==> src/rtl/dpram_rd_pkg.sv <==
// Shared types and constants for the frame-RAM read-side controller.
// Holds the default port-B geometry, the FSM state encoding and the skid depth.
// No logic lives here; it is imported by the controller and its skid FIFO.
package dpram_rd_pkg;

  localparam int DEF_ADDR_W = 13;  // 8192 words on port B
  localparam int DEF_DATA_W = 64;  // port-B word width
  localparam int DEF_CNT_W  = 14;  // block length 0..8192
  localparam int FIFO_DEPTH = 2;   // one RAM latency slot plus one back-pressure slot

  typedef enum logic [1:0] {
    IDLE  = 2'd0,
    RUN   = 2'd1,
    FLUSH = 2'd2
  } state_e;

endpackage

==> src/rtl/rd_skid_fifo.sv <==
// 2-entry skid buffer catching port-B read data; head bypasses the write port when empty.
// Latency: a word written this cycle is visible at the head in the same cycle.
// Backpressure: never refuses a write; the caller's credit check keeps it from overflowing.
module rd_skid_fifo
  import dpram_rd_pkg::*;
#(
  parameter int DATA_W = DEF_DATA_W
) (
  input  logic              clkb,
  input  logic              rst_n,
  input  logic              wr_vld_i,
  input  logic [DATA_W-1:0] wr_dat_i,
  input  logic              pop_i,
  output logic [1:0]        cnt_o,
  output logic [DATA_W-1:0] head_o,
  output logic              empty_o
);

  // Depth is fixed at 2, so single-bit pointers toggle between the entries.
  logic [DATA_W-1:0] mem_q [FIFO_DEPTH];
  logic              wr_ptr_q;
  logic              rd_ptr_q;
  logic [1:0]        cnt_q;
  logic              store;
  logic              pop_stored;

  // A word that arrives into an empty buffer and is taken at once is never stored.
  always_comb begin
    store      = wr_vld_i & ~(pop_i & (cnt_q == 2'd0));
    pop_stored = pop_i & (cnt_q != 2'd0);
    head_o     = (cnt_q == 2'd0) ? wr_dat_i : mem_q[rd_ptr_q];
    empty_o    = (cnt_q == 2'd0) & ~wr_vld_i;
    cnt_o      = cnt_q;
  end

  // Storage, pointers and count; reset drops any buffered words.
  always_ff @(posedge clkb or negedge rst_n) begin
    if (!rst_n) begin
      for (int i = 0; i < FIFO_DEPTH; i++) mem_q[i] <= '0;
      wr_ptr_q <= 1'b0;
      rd_ptr_q <= 1'b0;
      cnt_q    <= 2'd0;
    end else begin
      if (store) begin
        mem_q[wr_ptr_q] <= wr_dat_i;
        wr_ptr_q        <= ~wr_ptr_q;
      end
      if (pop_stored) rd_ptr_q <= ~rd_ptr_q;
      cnt_q <= cnt_q + 2'(store) - 2'(pop_stored);
    end
  end

endmodule

==> src/rtl/dpram_rd_ctrl.sv <==
// Streams a block of port-B words from a base address onto a valid/ready output.
// Latency: start at edge 0 -> read issued in cycle 1 -> word valid in cycle 2; done at cycle N+2.
// Backpressure: reads issue only while fewer than 2 words are held or in flight. Build option DPRAM_RD_SWAP_EN reverses bytes.
module dpram_rd_ctrl
  import dpram_rd_pkg::*;
#(
  parameter int ADDR_W = DEF_ADDR_W,
  parameter int DATA_W = DEF_DATA_W,
  parameter int CNT_W  = DEF_CNT_W
) (
  input  logic              clkb,
  input  logic              rst_n,
  input  logic              start,
  input  logic [ADDR_W-1:0] base_addr,
  input  logic [CNT_W-1:0]  word_cnt,
  output logic              busy,
  output logic              done,
  output logic [ADDR_W-1:0] addrb,
  output logic              enb,
  input  logic [DATA_W-1:0] doutb,
  output logic [DATA_W-1:0] m_data,
  output logic              m_valid,
  input  logic              m_ready,
  output logic              m_last
);

  state_e            state_q;
  logic [ADDR_W-1:0] ptr_q;
  logic [ADDR_W-1:0] addrb_q;
  logic [CNT_W-1:0]  issue_left_q, issue_left_d;
  logic [CNT_W-1:0]  accept_left_q, accept_left_d;
  logic              enb_q;
  logic              rd_vld_q;     // port-B data on doutb this cycle
  logic              busy_q;
  logic              done_q;
  logic [1:0]        fifo_cnt;
  logic [DATA_W-1:0] fifo_head;
  logic              fifo_empty;
  logic              pop;
  logic [2:0]        occ;
  logic              issue;
  logic [DATA_W-1:0] head_sw;

  rd_skid_fifo #(.DATA_W(DATA_W)) u_fifo (
    .clkb     (clkb),
    .rst_n    (rst_n),
    .wr_vld_i (rd_vld_q),
    .wr_dat_i (doutb),
    .pop_i    (pop),
    .cnt_o    (fifo_cnt),
    .head_o   (fifo_head),
    .empty_o  (fifo_empty)
  );

  // Credit: stored + arriving + being-issued words after this cycle's pop must leave room.
  always_comb begin
    pop           = m_valid & m_ready;
    occ           = 3'(fifo_cnt) + 3'(rd_vld_q) + 3'(enb_q) - 3'(pop);
    issue         = (state_q == RUN) && (issue_left_q != '0) && (occ < 3'd2);
    issue_left_d  = issue ? issue_left_q - CNT_W'(1) : issue_left_q;
    accept_left_d = pop ? accept_left_q - CNT_W'(1) : accept_left_q;
  end

  // Control FSM with registered read-port and status outputs.
  always_ff @(posedge clkb or negedge rst_n) begin
    if (!rst_n) begin
      state_q       <= IDLE;
      ptr_q         <= '0;
      addrb_q       <= '0;
      issue_left_q  <= '0;
      accept_left_q <= '0;
      enb_q         <= 1'b0;
      rd_vld_q      <= 1'b0;
      busy_q        <= 1'b0;
      done_q        <= 1'b0;
    end else begin
      done_q   <= 1'b0;
      enb_q    <= 1'b0;
      rd_vld_q <= enb_q;
      case (state_q)
        IDLE: begin
          if (start) begin
            if (word_cnt != '0) begin
              state_q       <= RUN;
              busy_q        <= 1'b1;
              enb_q         <= 1'b1;
              addrb_q       <= base_addr;
              ptr_q         <= base_addr + ADDR_W'(1);
              issue_left_q  <= word_cnt - CNT_W'(1);
              accept_left_q <= word_cnt;
            end else begin
              done_q <= 1'b1;
            end
          end
        end
        RUN, FLUSH: begin
          if (issue) begin
            enb_q   <= 1'b1;
            addrb_q <= ptr_q;
            ptr_q   <= ptr_q + ADDR_W'(1);   // wraps modulo 2^ADDR_W
          end
          issue_left_q  <= issue_left_d;
          accept_left_q <= accept_left_d;
          if (state_q == RUN && issue_left_d == '0) state_q <= FLUSH;
          // Last accepted word ends the block; this assignment wins over the one above.
          if (pop && accept_left_q == CNT_W'(1)) begin
            state_q <= IDLE;
            busy_q  <= 1'b0;
            done_q  <= 1'b1;
          end
        end
        default: state_q <= IDLE;
      endcase
    end
  end

  // Optional byte reversal of the head word; timing is unaffected.
  always_comb begin
    head_sw = fifo_head;
`ifdef DPRAM_RD_SWAP_EN
    for (int i = 0; i < DATA_W / 8; i++) head_sw[8*i +: 8] = fifo_head[DATA_W-8-8*i +: 8];
`endif
  end

  // Output stream; data is forced to zero while nothing is valid.
  always_comb begin
    m_valid = ~fifo_empty;
    m_data  = m_valid ? head_sw : '0;
    m_last  = m_valid & (accept_left_q == CNT_W'(1));
    busy    = busy_q;
    done    = done_q;
    addrb   = addrb_q;
    enb     = enb_q;
  end

endmodule

==> config.mk <==
export PLATFORM = ihp-sg13g2
export DESIGN_NAME = dpram_rd_ctrl
export DESIGN_NICKNAME = d
export VERILOG_FILES = /design/src/rtl/dpram_rd_pkg.sv /design/src/rtl/rd_skid_fifo.sv /design/src/rtl/dpram_rd_ctrl.sv
export SDC_FILE = /design/constraint.sdc
export NUM_CORES = 1
export LEC_CHECK = 0
export ABC_AREA = 1
export BUFFER_PORTS_ARGS = -buffer_cell sg13g2_buf_2
export CAP_MARGIN = 30
export CORE_MARGIN = 35
export CORE_UTILIZATION = 58
export DETAILED_ROUTE_END_ITERATION = 10
export GPL_ROUTABILITY_DRIVEN = 0
export PLACE_DENSITY = 0.84
export SLEW_MARGIN = 15
export SYNTH_ARGS = -nofsm -noshare
export SYNTH_HDL_FRONTEND = slang
export SYNTH_HIERARCHICAL = 1
export SYNTH_SLANG_ARGS = --single-unit
==> constraint.sdc <==
create_clock -name clkb -period 3 [get_ports clkb]
set_clock_uncertainty 0.15 [all_clocks]
set_input_delay 0.75 -clock clkb [delete_from_list [all_inputs] [get_ports clkb]]
set_output_delay 0.75 -clock clkb [all_outputs]
set_load 0.02 [all_outputs]
# Word-level counts from Yosys, hierarchy flattened
# Index checks and enable logic that the tools add are counted.
[totals] register_bits=192 input_bits=95 out_inout_bits=82 wordCells=109
[op_classes] addsub=10 n_lt_le_gt_ge=4 n_eq_ne=9 muxes=41 bitwise=13 n_reduce_logical=18
[ops] op="$mux 64" n=6
[ops] op="$bwmux 128" n=1
[ops] op="$mux 14" n=6
[ops] op="$mux 13" n=6
[ops] op="$demux 64 s1" n=1
[ops] op="$pmux 14 s2" n=2
[ops] op="$pmux 13 s2" n=2
[ops] op="$sub 14x1->14 const B" n=3
[ops] op="$reduce_bool 14->1" n=2
[ops] op="$add 13x1->13 const B" n=2
[ops] op="$eq 14x1->1 const B" n=1
[ops] op="$logic_not 14->1" n=1
[ops] op="$reduce_and 4->1" n=3
[ops] op="$ne 2x2->1 const B" n=5
[ops] op="$mux 1" n=9
[ops] op="$mux 2" n=4
[ops] op="$and 1x1->1" n=6
[ops] op="$pmux 1 s2" n=3
[ops] op="$reduce_and 3->1" n=2
[ops] op="$logic_and 1x1->1" n=5
[ops] op="$not 1->1" n=5
[ops] op="$ge 2x2->1 const B" n=2
[ops] op="$logic_not 2->1" n=2
[ops] op="$not 1->2" n=2
[ops] op="other kinds (13)" n=14

# Depth between registers and ports, before layout
# Gate-level depths: netlist of run 1.
[logic_depth] word_depth=13 ltp_mapped=19 ltp_nobuf=19

# Modules after synthesis
# The synthesis of run 1 kept the hierarchy.
[by_module_without_submodules] module="rd_skid_fifo" instances=1 cells_per_inst=732 area_per_inst_um2=11720.4 seq_area_each_um2=6466.5
[by_module_without_submodules] module="dpram_rd_ctrl" instances=1 cells_per_inst=575 area_per_inst_um2=7431.5 seq_area_each_um2=2939.3

# Least setup slack after synthesis of run 1
# Ideal clock, no wire load.
[synth_timing] kind="input -> register" start="input port word_cnt[1]" end="register issue_left_q[2]" setup_time_ns=0.122 arrival_time_ns=2.162 required_ns=2.728 setup_slack_ns=0.566 cell_stages=13 n_path_buf=1 path_cell_list="nor2_2 nand3_1 nor2_2 nand2_2 nor2_2 nand4_1 nor2_2 nand3_1 nor2_2 nor3_2 nor2_1 buf_8 mux2_1"
[synth_between] elab_chain_len=4 word_cells_on_any_way=7 cone_classes="1 x add/sub; 1 x eq/ne; 3 x mux; 2 x reduce/logical"
[synth_lines] element="start, declared" line="dpram_rd_ctrl.sv:15" rtl="input logic [CNT_W-1:0] word_cnt,"
[synth_lines] element="$sub 14x1->14" line="dpram_rd_ctrl.sv:89" rtl="issue_left_q <= word_cnt - CNT_W'(1);"
[synth_lines] element="$mux 14" line="dpram_rd_ctrl.sv:83" rtl="if (word_cnt != '0) begin"
[synth_lines] element="$mux 14" line="dpram_rd_ctrl.sv:82" rtl="if (start) begin"
[synth_lines] element="$pmux 14 s2" line="dpram_rd_ctrl.sv:80" rtl="case (state_q)"
[synth_lines] element="end signal, assigned" line="dpram_rd_ctrl.sv:89"
[synth_lines] element="end signal, assigned" line="dpram_rd_ctrl.sv:102" rtl="issue_left_q <= issue_left_d;"
[synth_lines] element="end, declared" line="dpram_rd_ctrl.sv:30" rtl="logic [CNT_W-1:0] issue_left_q, issue_left_d;"
# Parallel ways exist; a longest one is shown, timed or not. The select of a mux whose other input is x is not followed.
# A chain may end at the register's enable or synchronous reset.

# Worst setup path after layout of run 1
[layout_timing] start="register u_fifo.rd_ptr_q" end="output port m_data[36]"
[layout_between] elab_chain_len=6
[layout_lines] element="start, declared" line="rd_skid_fifo.sv:22" rtl="logic rd_ptr_q;"
[layout_lines] element="start signal, assigned" line="rd_skid_fifo.sv:48" rtl="if (pop_stored) rd_ptr_q <= ~rd_ptr_q;"
[layout_lines] element="$not 1->2 (implied by the code)" line="rd_skid_fifo.sv:31" rtl="head_o = (cnt_q == 2'd0) ? wr_dat_i : mem_q[rd_ptr_q];"
[layout_lines] element="$mux 64 (implied by the code) (3 in a row)" line="rd_skid_fifo.sv:31"
[layout_lines] element="$mux 64" line="rd_skid_fifo.sv:31"
[layout_lines] element="via fifo_head[36]" line="dpram_rd_ctrl.sv:37" rtl="logic [DATA_W-1:0] fifo_head;"
[layout_lines] element="$mux 64" line="dpram_rd_ctrl.sv:128" rtl="m_data = m_valid ? head_sw : '0;"
[layout_lines] element="end, declared" line="dpram_rd_ctrl.sv:21" rtl="output logic [DATA_W-1:0] m_data,"
# The timed path passes the listed nets, and every way through them passes these cells. The select of a mux whose other input is x is not followed.

==> out/results.env, run 1 <==
LAYOUT.NETS=1703
CLOCK-ROOT-BUFFER='buf_8'
SLEW_VIOLATIONS=0
YOSYSUNIQUECELLTYPES=29
NUM_ANTENNA_CELLS=0
CLOCK.FMAX_GHz=0.3691
CP_DATA_REQUIRED_TIME_NS=2.10
FIRST_GLOBAL_VIAS=9764
DESIGN.CORE.AREA_UM2=32230
SYNTH.AVG_CELL_AREA_UM2=14.66
DRT_DRC_VIOLATIONS_LEFT=0
FANOUT_VIOLATIONS=1
SETUP.WORST_PATH.END_CLASS='output port'
NUMCLOCKSINKS=192
GRT_OVERFLOW_TOTAL=0
OUTCOME='complete, but fails checks'
TOTAL_CLOCK_BUFFERS_CREATED_BY_CTS=49
HP-CLASS='reg2reg'
DRTITER0DRC=567
VDD_DROP_MAX_mV=11.13
POSTROUTEWIRELENGTH_UM=41650
SYNTHESIS.AREA_UM2=19150
CTS.CLK_SLEW.WORST_PATHS_NS=0.03
LAYOUT_COMMON_CELLS='nand2_1 (275), dfrbpq_1 (192), o21ai_1 (189)'
MAPPEDNETLISTNETS=1402
DETAILED_PLACE_HPWL_UM=33260
TRITONCTS='done'
MAX_CAP_VIOL_COUNT=0
TAPS=0
HTREEDEPTH=5
SYNTH.YOSYS.SEQ_AREA_SHARE=0.4911
NUM_VIAS=9796
AREA_AFTER_DETAILED_PLACEMENT_UM2=20700
RELSLEWSLACK=0.8389
LATER_PIN_CLOCK_LATENCY_IN_THE_SKEW_REPORT_NS=0.37
BOUNDARYPINS=177
SYNTH-WARNING-COUNT=4
REGISTER_AREA_UM2=9406
DRT-VIAS-PER-INSTANCE=6.100
CORE.ROWCOUNT=47
CTS_RESIZED=0
SYN2LAYOUT_AREA_GROWTH_PCT=15.92
CRIT_PATH_ARRIVAL_TIME_NS=1.81
VIOLATIONS='fanout limit'
ANTENNA_FOUND_INITIAL=0
GR-USAGE-ALL-LAYERS=0.08528
CELLLEAKAGEPOWER_nW=776.7
CTSLONGESTPATHBUFFERS=3
WORST-SLEW-PIN-TRANSITION_NS=0.4040
REPORT.POWER.TOTAL_mW=12.90
CRIT_FANOUT=8
CELLPOWERDENSITY_nW_PER_UM2=580.8
POST_ROUTE_CELLS_DRIVE_ABOVE_1_SHARE=0.1526
POST_DRT_WL_PER_CELL_UM=25.93
FP.DIEAREA_UM2=63370
GRT_PASS1_WL_UM=63730
STARTING_UTILIZATION_OF_THE_CORE_AREA=0.5942
ANTENNA_LEFT=0
TIMING.CRITICAL_PATH.FROM_TYPE='flop'
POST-CTS-SETUP-BUFFERS=0
GRT_START_MAX_NET_PINS=17
LAYOUT_COMMONEST_CELL='nand2_1'
SYNTH-SEQ-CELLS=192
POST_SYNTHESIS_CELLS=1307
TIMING_HOLD_VIOLATIONS_FINAL=0
FILLERS=1554
BUFFERS_ON_PORTS=176
FP.DIEW_UM=251.7
POSTLAYOUTCELLAREA_UM2=22200
POST_ROUTE_MINIMUM_PERIOD_NS=2.709
FLOORPLAN.DIE.HEIGHT_UM=251.7
CTS-HOLD-FIX-BUFFERS=0
SETUP_TNS_NS=0
LAYOUT_WORST_PATH_CYCLE_SHARE=0.9030
MULTI_INPUT_COMBINATIONAL_CELL_AREA_UM2=7715
SETUP-VIOLATIONS-FINAL=0
FIRST_PASS_ITERS=4
TIMING.SETUP.CRITICAL_PATH_CLASS='reg2out'
GRT_SETUP_UNREPAIRED='false'
WHS_NS=0.09177
[state kept, by name (all words and copies together) (netlist names)]
register and flops:
accept_left_q 14, addrb 13, busy 1, done 1, enb 1, issue_left_q 14, ptr_q 13, rd_vld_q 1
state_q 2, u_fifo/cnt_o 2, u_fifo/mem_q 128, u_fifo/rd_ptr_q 1, u_fifo/wr_ptr_q 1
[kinds of logic after synthesis]
kind of cell | Yosys count | share of synthesized area
compound gates | 372 | 0.1835
buf+inv | 235 | 0.1062
xor+xnor | 16 | 0.01213
flops | 192 | 0.4911
mux | 5 | 0.004737
simple gates | 487 | 0.2024
[report_power, final]
group | switching [mW] | total [mW] | internal, mW
Sequential | 0.444 | 5.61 | 5.16
Clock | 0.775 | 2.36 | 1.58
Combinational | 3.05 | 4.93 | 1.88
[final timing paths]
| path | startpoint | end | slack [ns] | cells past startpoint |
|---|---|---|---|---|
| setup / recovery | u_fifo/rd_ptr_q | m_data[36] | 0.29 | 8 |
| min in group asynchronous | rst_n | addrb[2] | 0.62 | 2 |
| setup reg to reg | state_q[0] | ptr_q[12] | 0.71 | 13 |
| hold reg to reg | enb | rd_vld_q | 0.09 | 0 |
| hold / removal | enb | rd_vld_q | 0.09 | 0 |
| max in group asynchronous | rst_n | u_fifo/cnt_o[0] | 1.41 | 4 |
[layout make-up]
cell class                 instances  area share
timing repair buffer             335      0.1244
sequential                       192      0.4236
clock buffer                      49     0.06774
inverter                         150     0.03685
multi-input combinational        880      0.3474
[stage by stage]
step,worst slack (ns),cells,util
after global routing,0.1183,1606,0.6888
after floorplan,0.5657,1307,-
after detailed placement,0.03144,1557,0.6422
after CTS,0.2678,1606,0.6888
final,0.2910,1606,0.6888
after global placement,0.2448,1557,0.6422
[routing by layer]
layer | up-vias | wire, um | global-route usage
Metal5 | - | 1 | 0
Metal1 | 5056 | - | -
Metal3 | 300 | 18380 | 0.1343
Metal2 | 4438 | 21720 | 0.2118
Metal4 | 2 | 1549 | 0.003219
[cells in the mapped netlist]
cell      number  share of area
a21o_1         3         0.0020
a21oi_1      108          0.051
a22oi_1       72          0.041
buf_1         34          0.013
buf_16         1         0.0024
buf_2         12         0.0057
buf_4          9         0.0068
buf_8         29          0.036
dfrbpq_1     192           0.49
inv_1        149          0.042
inv_2          1        0.00038
mux2_1         5         0.0047
nand2_1      275           0.10
nand2_2        4         0.0023
nand2b_1       5         0.0024
nand2b_2       1        0.00076
nand3_1       23          0.011
nand3b_1       5         0.0033
nand4_1       10         0.0057
nor2_1        67          0.025
nor2_2         7         0.0040
nor2b_1       71          0.034
nor3_1        12         0.0057
nor3_2         1        0.00085
nor4_1         5         0.0028
o21ai_1      189          0.090
or2_1          1        0.00047
xnor2_1       13         0.0099
xor2_1         3         0.0023
[critical path, stage by stage (launching register included)]
cell and delay, ns:
dfrbpq_1 0.25, buf_1 0.22, buf_1 0.18, buf_1 0.17, buf_1 0.18, a21oi_1 0.10, a22oi_1 0.09, nor2b_1 0.12
buf_2 0.13
(Power assumes the default switching activity.)
==> run 2: changes to the inputs <==
Settings changed: CORE_UTILIZATION 58 to 62, PLACE_DENSITY 0.84 to 0.89.
Clock period 3 ns to 3.39 ns, I/O delays scaled along.
==> out/results.env, run 2 (synthesized netlist as in run 1, its figures left out) <==
CLOCK-ROOT-BUFFER='buf_8'
LAYOUT_COMMON_CELLS='nand2_1 (275), dfrbpq_1 (192), o21ai_1 (189)'
DRT-VIAS-PER-INSTANCE=6.192
CELLPOWERDENSITY_nW_PER_UM2=515.8
FILLERS=1355
NUM_ANTENNA_CELLS=0
CP_DATA_REQUIRED_TIME_NS=2.39
POST_DRT_WL_PER_CELL_UM=25.92
SYN2LAYOUT_AREA_GROWTH_PCT=15.64
ANTENNA_FOUND_INITIAL=0
FLOORPLAN.DIE.HEIGHT_UM=245.8
DESIGN.CORE.AREA_UM2=29880
LARGEST_REG_FLOPS=128
WORST-SLEW-PIN-TRANSITION_NS=0.4586
DETAIL_ROUTE.WIRELENGTH.METAL2_UM=21070
GRT_OVERFLOW_TOTAL=0
POST_ROUTE_CELLS_DRIVE_ABOVE_1_SHARE=0.1494
ANTENNA_LEFT=0
R2R.WORST_PATH.CELLS=18
NUM_VIAS=9907
GRT_PASS1_WL_UM=64550
CTSLONGESTPATHBUFFERS=3
TIMING.SETUP.CRITICAL_PATH_CLASS='reg2out'
STARTING_UTILIZATION_OF_THE_CORE_AREA=0.6410
TIMING.CRITICAL_PATH.FROM_TYPE='flop'
TIMING_HOLD_VIOLATIONS_FINAL=0
TAPS=0
CTS_RESIZED=0
TOTAL_CLOCK_BUFFERS_CREATED_BY_CTS=49
TIMING.HOLD.WORST.START='enb'
GRT_SETUP_UNREPAIRED='false'
NUMCLOCKSINKS=192
OUTCOME='complete, but fails checks'
POST-CTS-SETUP-BUFFERS=0
BUFFERS_ON_PORTS=176
CRIT_PATH_ARRIVAL_TIME_NS=1.88
GRT_START_MAX_NET_PINS=17
SETUP-VIOLATIONS-FINAL=0
CORE.ROWCOUNT=45
DETAILED_PLACE_HPWL_UM=32600
METAL3ROUTEDLENGTH_UM=18610
FP.DIEAREA_UM2=60400
BOUNDARYPINS=177
SLEW_VIOLATIONS=0
LAYOUT_WORST_PATH_CYCLE_SHARE=0.8496
FANOUT_VIOLATIONS=1
MAX_CAP_VIOL_COUNT=0
FIRST_PASS_ITERS=4
SETUP.WORST_PATH.END_CLASS='output port'
WHS_NS=0.1120
RELSLEWSLACK=0.8171
WORST_R2R_STARTPOINT='u_fifo/cnt_o[0]'
CTS.CLK_SLEW.WORST_PATHS_NS=0.03
CRIT_FANOUT=8
LAYOUT.NETS=1697
CELLLEAKAGEPOWER_nW=633.6
GR-USAGE-ALL-LAYERS=0.08899
POST_ROUTE_MINIMUM_PERIOD_NS=2.880
LAYOUT_COMMONEST_CELL='nand2_1'
LATER_PIN_CLOCK_LATENCY_IN_THE_SKEW_REPORT_NS=0.37
REPORT.POWER.TOTAL_mW=11.42
FP.DIEW_UM=245.8
VDD_DROP_MAX_mV=8.216
REGISTERS.TOP_BY_FF_COUNT='u_fifo/mem_q'
FIN_UTIL=0.7412
VIOLATIONS='fanout limit'
SETUP_TNS_NS=0
WORST_HOLD_PATH.NUM_CELLS=0
CRIT_PATH_START='u_fifo/rd_ptr_q'
HP-CLASS='reg2reg'
TRITONCTS='done'
CLOCK.FMAX_GHz=0.3472
DRT_DRC_VIOLATIONS_LEFT=0
CTS-HOLD-FIX-BUFFERS=0
DRTITER0DRC=673
WL_METAL4_UM=1775
LARGEST_REGISTERS='u_fifo/mem_q x128, accept_left_q x14, issue_left_q x14'
FIRST_GLOBAL_VIAS=9697
POSTROUTEWIRELENGTH_UM=41470
HTREEDEPTH=5
[run 2: metal layers]
layer	global-route usage	share of wire
Metal4	0	0.043
Metal5	0	0.00024
Metal3	0.1424	0.45
Metal2	0.2215	0.51
[run 2: cell type report]
type | count | area (um^2) | share of cell area
clock buffer | 49 | 1504 | 0.06791
multi-input combinational | 880 | 7715 | 0.3483
inverter | 150 | 818.3 | 0.03694
sequential | 192 | 9406 | 0.4246
timing repair buffer | 329 | 2707 | 0.1222
[run 2: stage by stage]
step,instance area (um^2),cells,setup slack (ns)
detailed placement,20650,1551,0.3845
global placement,20650,1551,0.4928
CTS,22150,1600,0.4743
global route,22150,1600,0.3415
finish,22150,1600,0.5099
floorplan,19150,1307,0.8582
[run 2: worst paths after layout]
check / endpoint / slack [ns]
setup / recovery: m_data[31] / 0.51
hold / removal: rd_vld_q / 0.11
setup reg to reg: state_q[0] / 0.86
hold reg to reg: rd_vld_q / 0.11
max in group asynchronous: u_fifo/mem_q[17] / 1.68
min in group asynchronous: addrb[4] / 0.71
[run 2: critical path, stage by stage, from the launching register on]
cell and delay (ns):
dfrbpq_1 0.25, inv_1 0.19, buf_1 0.20, buf_1 0.19
buf_1 0.21, nand2_1 0.11, a22oi_1 0.11, nor2b_1 0.12
buf_2 0.12
[run 2: power breakdown]
part	switching (mW)	internal (mW)
clock network	0.691	1.40
logic	2.72	1.65
registers	0.393	4.57
total	3.80	7.62
==> run 3: changes to the inputs <==
Settings changed: ABC_AREA 1 to 0, CORE_UTILIZATION 62 to 58, PLACE_DENSITY 0.89 to 0.83.
Clock period 3.39 ns to 2.96 ns, I/O delays scaled along.
==> out/results.env, run 3 <==
OUTCOME='complete, but fails checks'
VIOLATIONS='fanout limit'
LATER_PIN_CLOCK_LATENCY_IN_THE_SKEW_REPORT_NS=0.37
TIMING_HOLD_VIOLATIONS_FINAL=0
POSTROUTEWIRELENGTH_UM=42680
WORST-SLEW-PIN-TRANSITION_NS=0.5046
FP.DIEAREA_UM2=66210
SETUP_TNS_NS=0
FIRST_PASS_ITERS=4
GRT_SETUP_UNREPAIRED='false'
NUMCLOCKSINKS=192
PROPORTION_OF_SYNTHESIZED_AREA_IN_MUX_CELLS=0.1239
CRIT_PATH_ARRIVAL_TIME_NS=1.80
SYNTH.AVG_CELL_AREA_UM2=17.26
SYNTH-SEQ-CELLS=192
DRT-VIAS-PER-INSTANCE=6.402
CORE.ROWCOUNT=48
SYNTH-WARNING-COUNT=4
YOSYS.CELL_COUNT.TOP_TYPE='dfrbpq_1'
AREA_AFTER_DETAILED_PLACEMENT_UM2=21560
SYNTH_COMB_AREA_LEADER='simple AND/OR/NAND/NOR gates'
POSTLAYOUTCELLAREA_UM2=23090
CTSLONGESTPATHBUFFERS=3
SYNTH-COMPOUND-AREA-SHARE=0.1395
YOSYSUNIQUECELLTYPES=34
HP-CLASS='reg2reg'
DRT_DRC_VIOLATIONS_LEFT=0
CTS_RESIZED=0
FANOUT_VIOLATIONS=1
FLOORPLAN.DIE.HEIGHT_UM=257.3
GRT_OVERFLOW_TOTAL=0
CTS.CLK_SLEW.WORST_PATHS_NS=0.03
GRT_START_MAX_NET_PINS=17
MAX_CAP_VIOL_COUNT=0
TIMING.CRITICAL_PATH.FROM_TYPE='flop'
SETUP.WORST_PATH.END_CLASS='output port'
CRIT_FANOUT=8
ANTENNA_LEFT=0
POST-ROUTE-WORST-SETUP-SLACK_NS=0.2716
BUFFERS_ON_PORTS=176
CP_DATA_REQUIRED_TIME_NS=2.07
POST-PLACE-WS_NS=0.4259
LAYOUT_COMMON_CELLS='dfrbpq_1 (192), buf_2 (187), mux2_1 (139)'
SYNTH.YOSYS.SEQ_AREA_SHARE=0.4622
MAPPEDNETLISTNETS=1274
VDD_DROP_MAX_mV=5.530
CELLLEAKAGEPOWER_nW=852.8
HTREEDEPTH=5
SLEW_VIOLATIONS=0
NUM_ANTENNA_CELLS=0
LAYOUT_COMMONEST_CELL='dfrbpq_1'
CLOCK.FMAX_GHz=0.3720
SYNTH-MAIN-FF-CELL='dfrbpq_1'
STARTING_UTILIZATION_OF_THE_CORE_AREA=0.5991
FIRST_GLOBAL_VIAS=9451
ANTENNA_FOUND_INITIAL=0
SYNTHTOPCELLSBYCOUNT='dfrbpq_1 (192), mux2_1 (139), nor2b_1 (134), o21ai_1 (126), nand2_1 (106)'
NETLIST.AREA_LEADER.SHARE=0.4622
CELLPOWERDENSITY_nW_PER_UM2=596.6
BOUNDARYPINS=177
POST_ROUTE_CELLS_DRIVE_ABOVE_1_SHARE=0.1688
SYN2LAYOUT_AREA_GROWTH_PCT=13.47
TIMING.SETUP.CRITICAL_PATH_CLASS='reg2out'
POST_ROUTE_MINIMUM_PERIOD_NS=2.688
SYNTHESIS.AREA_UM2=20350
LAYOUT_WORST_PATH_CYCLE_SHARE=0.9082
REGISTERS.TOP_BY_FF_COUNT='u_fifo/mem_q'
DESIGN.CORE.AREA_UM2=33970
TRITONCTS='done'
NUM_VIAS=9327
RELSLEWSLACK=0.7988
SYNTH_SIMPLE_GATE_AREA_SHARE=0.1783
TOTAL_CLOCK_BUFFERS_CREATED_BY_CTS=49
GRT_PASS1_WL_UM=64530
CRIT_PATH_START='u_fifo/cnt_o[0]'
DRTITER0DRC=614
GR-USAGE-ALL-LAYERS=0.08289
POST_DRT_WL_PER_CELL_UM=29.29
DETAILED_PLACE_HPWL_UM=33730
XOR_XNOR_SHARE_OF_THE_SYNTHESIZED_AREA=0.01284
CLOCK-ROOT-BUFFER='buf_8'
WORST_R2R_STARTPOINT='u_fifo/cnt_o[0]'
TIMING.HOLD.WORST.START='addrb[5]'
LARGEST_REGISTERS='u_fifo/mem_q x128, accept_left_q x14, issue_left_q x14'
LARGEST_REG_FLOPS=128
SYNTH_TOP_AREA_CELL='dfrbpq_1'
CTS-HOLD-FIX-BUFFERS=0
POST_SYNTHESIS_CELLS=1179
LAYOUT.NETS=1554
SETUP-VIOLATIONS-FINAL=0
FP.DIEW_UM=257.3
SYNTH_AREA_LEADERS='dfrbpq_1 (46%), mux2_1 (12%), nor2b_1 (6.0%), o21ai_1 (5.6%), a21oi_1 (4.5%)'
TAPS=0
==> run 3: what timing repair did <==
item                                    CTS  global route
endpoints found under the hold margin     0             0
setup buffers                             0             1
endpoints found under the setup margin    0             4
==> run 3: kinds of logic (layout without fill, tap and decap cells) <==
kind of cell              Yosys count  after routing
AOI/OAI and AO/OA                 286            286
xor gates and xnor gates           18             18
buffers and inverters             133            411
DFF                               192            192
muxes                             139            139
and+or+nand+nor                   411            411
==> run 3: stage by stage <==
step / hold slack [ns] / power, mW / utilization / std cells
global route: 0.1597 / 14.50 / 0.6798 / 1457
finish: 0.1384 / 13.78 / 0.6798 / 1457
CTS: 0.1395 / 13.80 / 0.6791 / 1456
floorplan: 0.1124 / 10.16 / - / 1179
detailed placement: 0.1315 / 11.36 / 0.6348 / 1407
global placement: 0.1211 / 11.18 / 0.6348 / 1407
==> run 3: final timing paths <==
path	end	slack, ns	depth (start not counted)
worst min register to register	addrb[5]	0.14	2
worst max register to register	issue_left_q[9]	0.41	9
worst max-delay path	m_data[55]	0.27	6
worst min-delay path	addrb[5]	0.14	2
min in group asynchronous	ptr_q[10]	0.50	1
max in group asynchronous	u_fifo/mem_q[11]	1.41	4
==> run 3: area by class of cell <==
type / count / area [um^2]
fillers: 1552 / 10880
flip-flops and latches: 192 / 9406
multi-input cells: 854 / 9252
repair buffers: 323 / 2714
clock buffers: 49 / 1504
inverters: 39 / 214.1
==> run 3: worst max-delay path, stage by stage, from the launching register on <==
cell      delay (ns)
dfrbpq_1        0.22
nor3_1          0.43
buf_1           0.24
buf_1           0.17
buf_1           0.19
nor2b_1         0.06
buf_2           0.11
==> run 3: power breakdown <==
part | switching [mW] | internal [mW]
Clock | 0.795 | 1.60
Sequential | 0.528 | 5.31
Combinational | 2.90 | 2.64
Total | 4.22 | 9.55
==> run 3: metal layers <==
metal / track usage / vias up / wire, um
Metal1: - / 4781 / -
Metal2: 0.2047 / 4346 / 22730
Metal3: 0.1334 / 198 / 18990
Metal4: 0.0005196 / 2 / 958
Metal5: 0 / - / 1
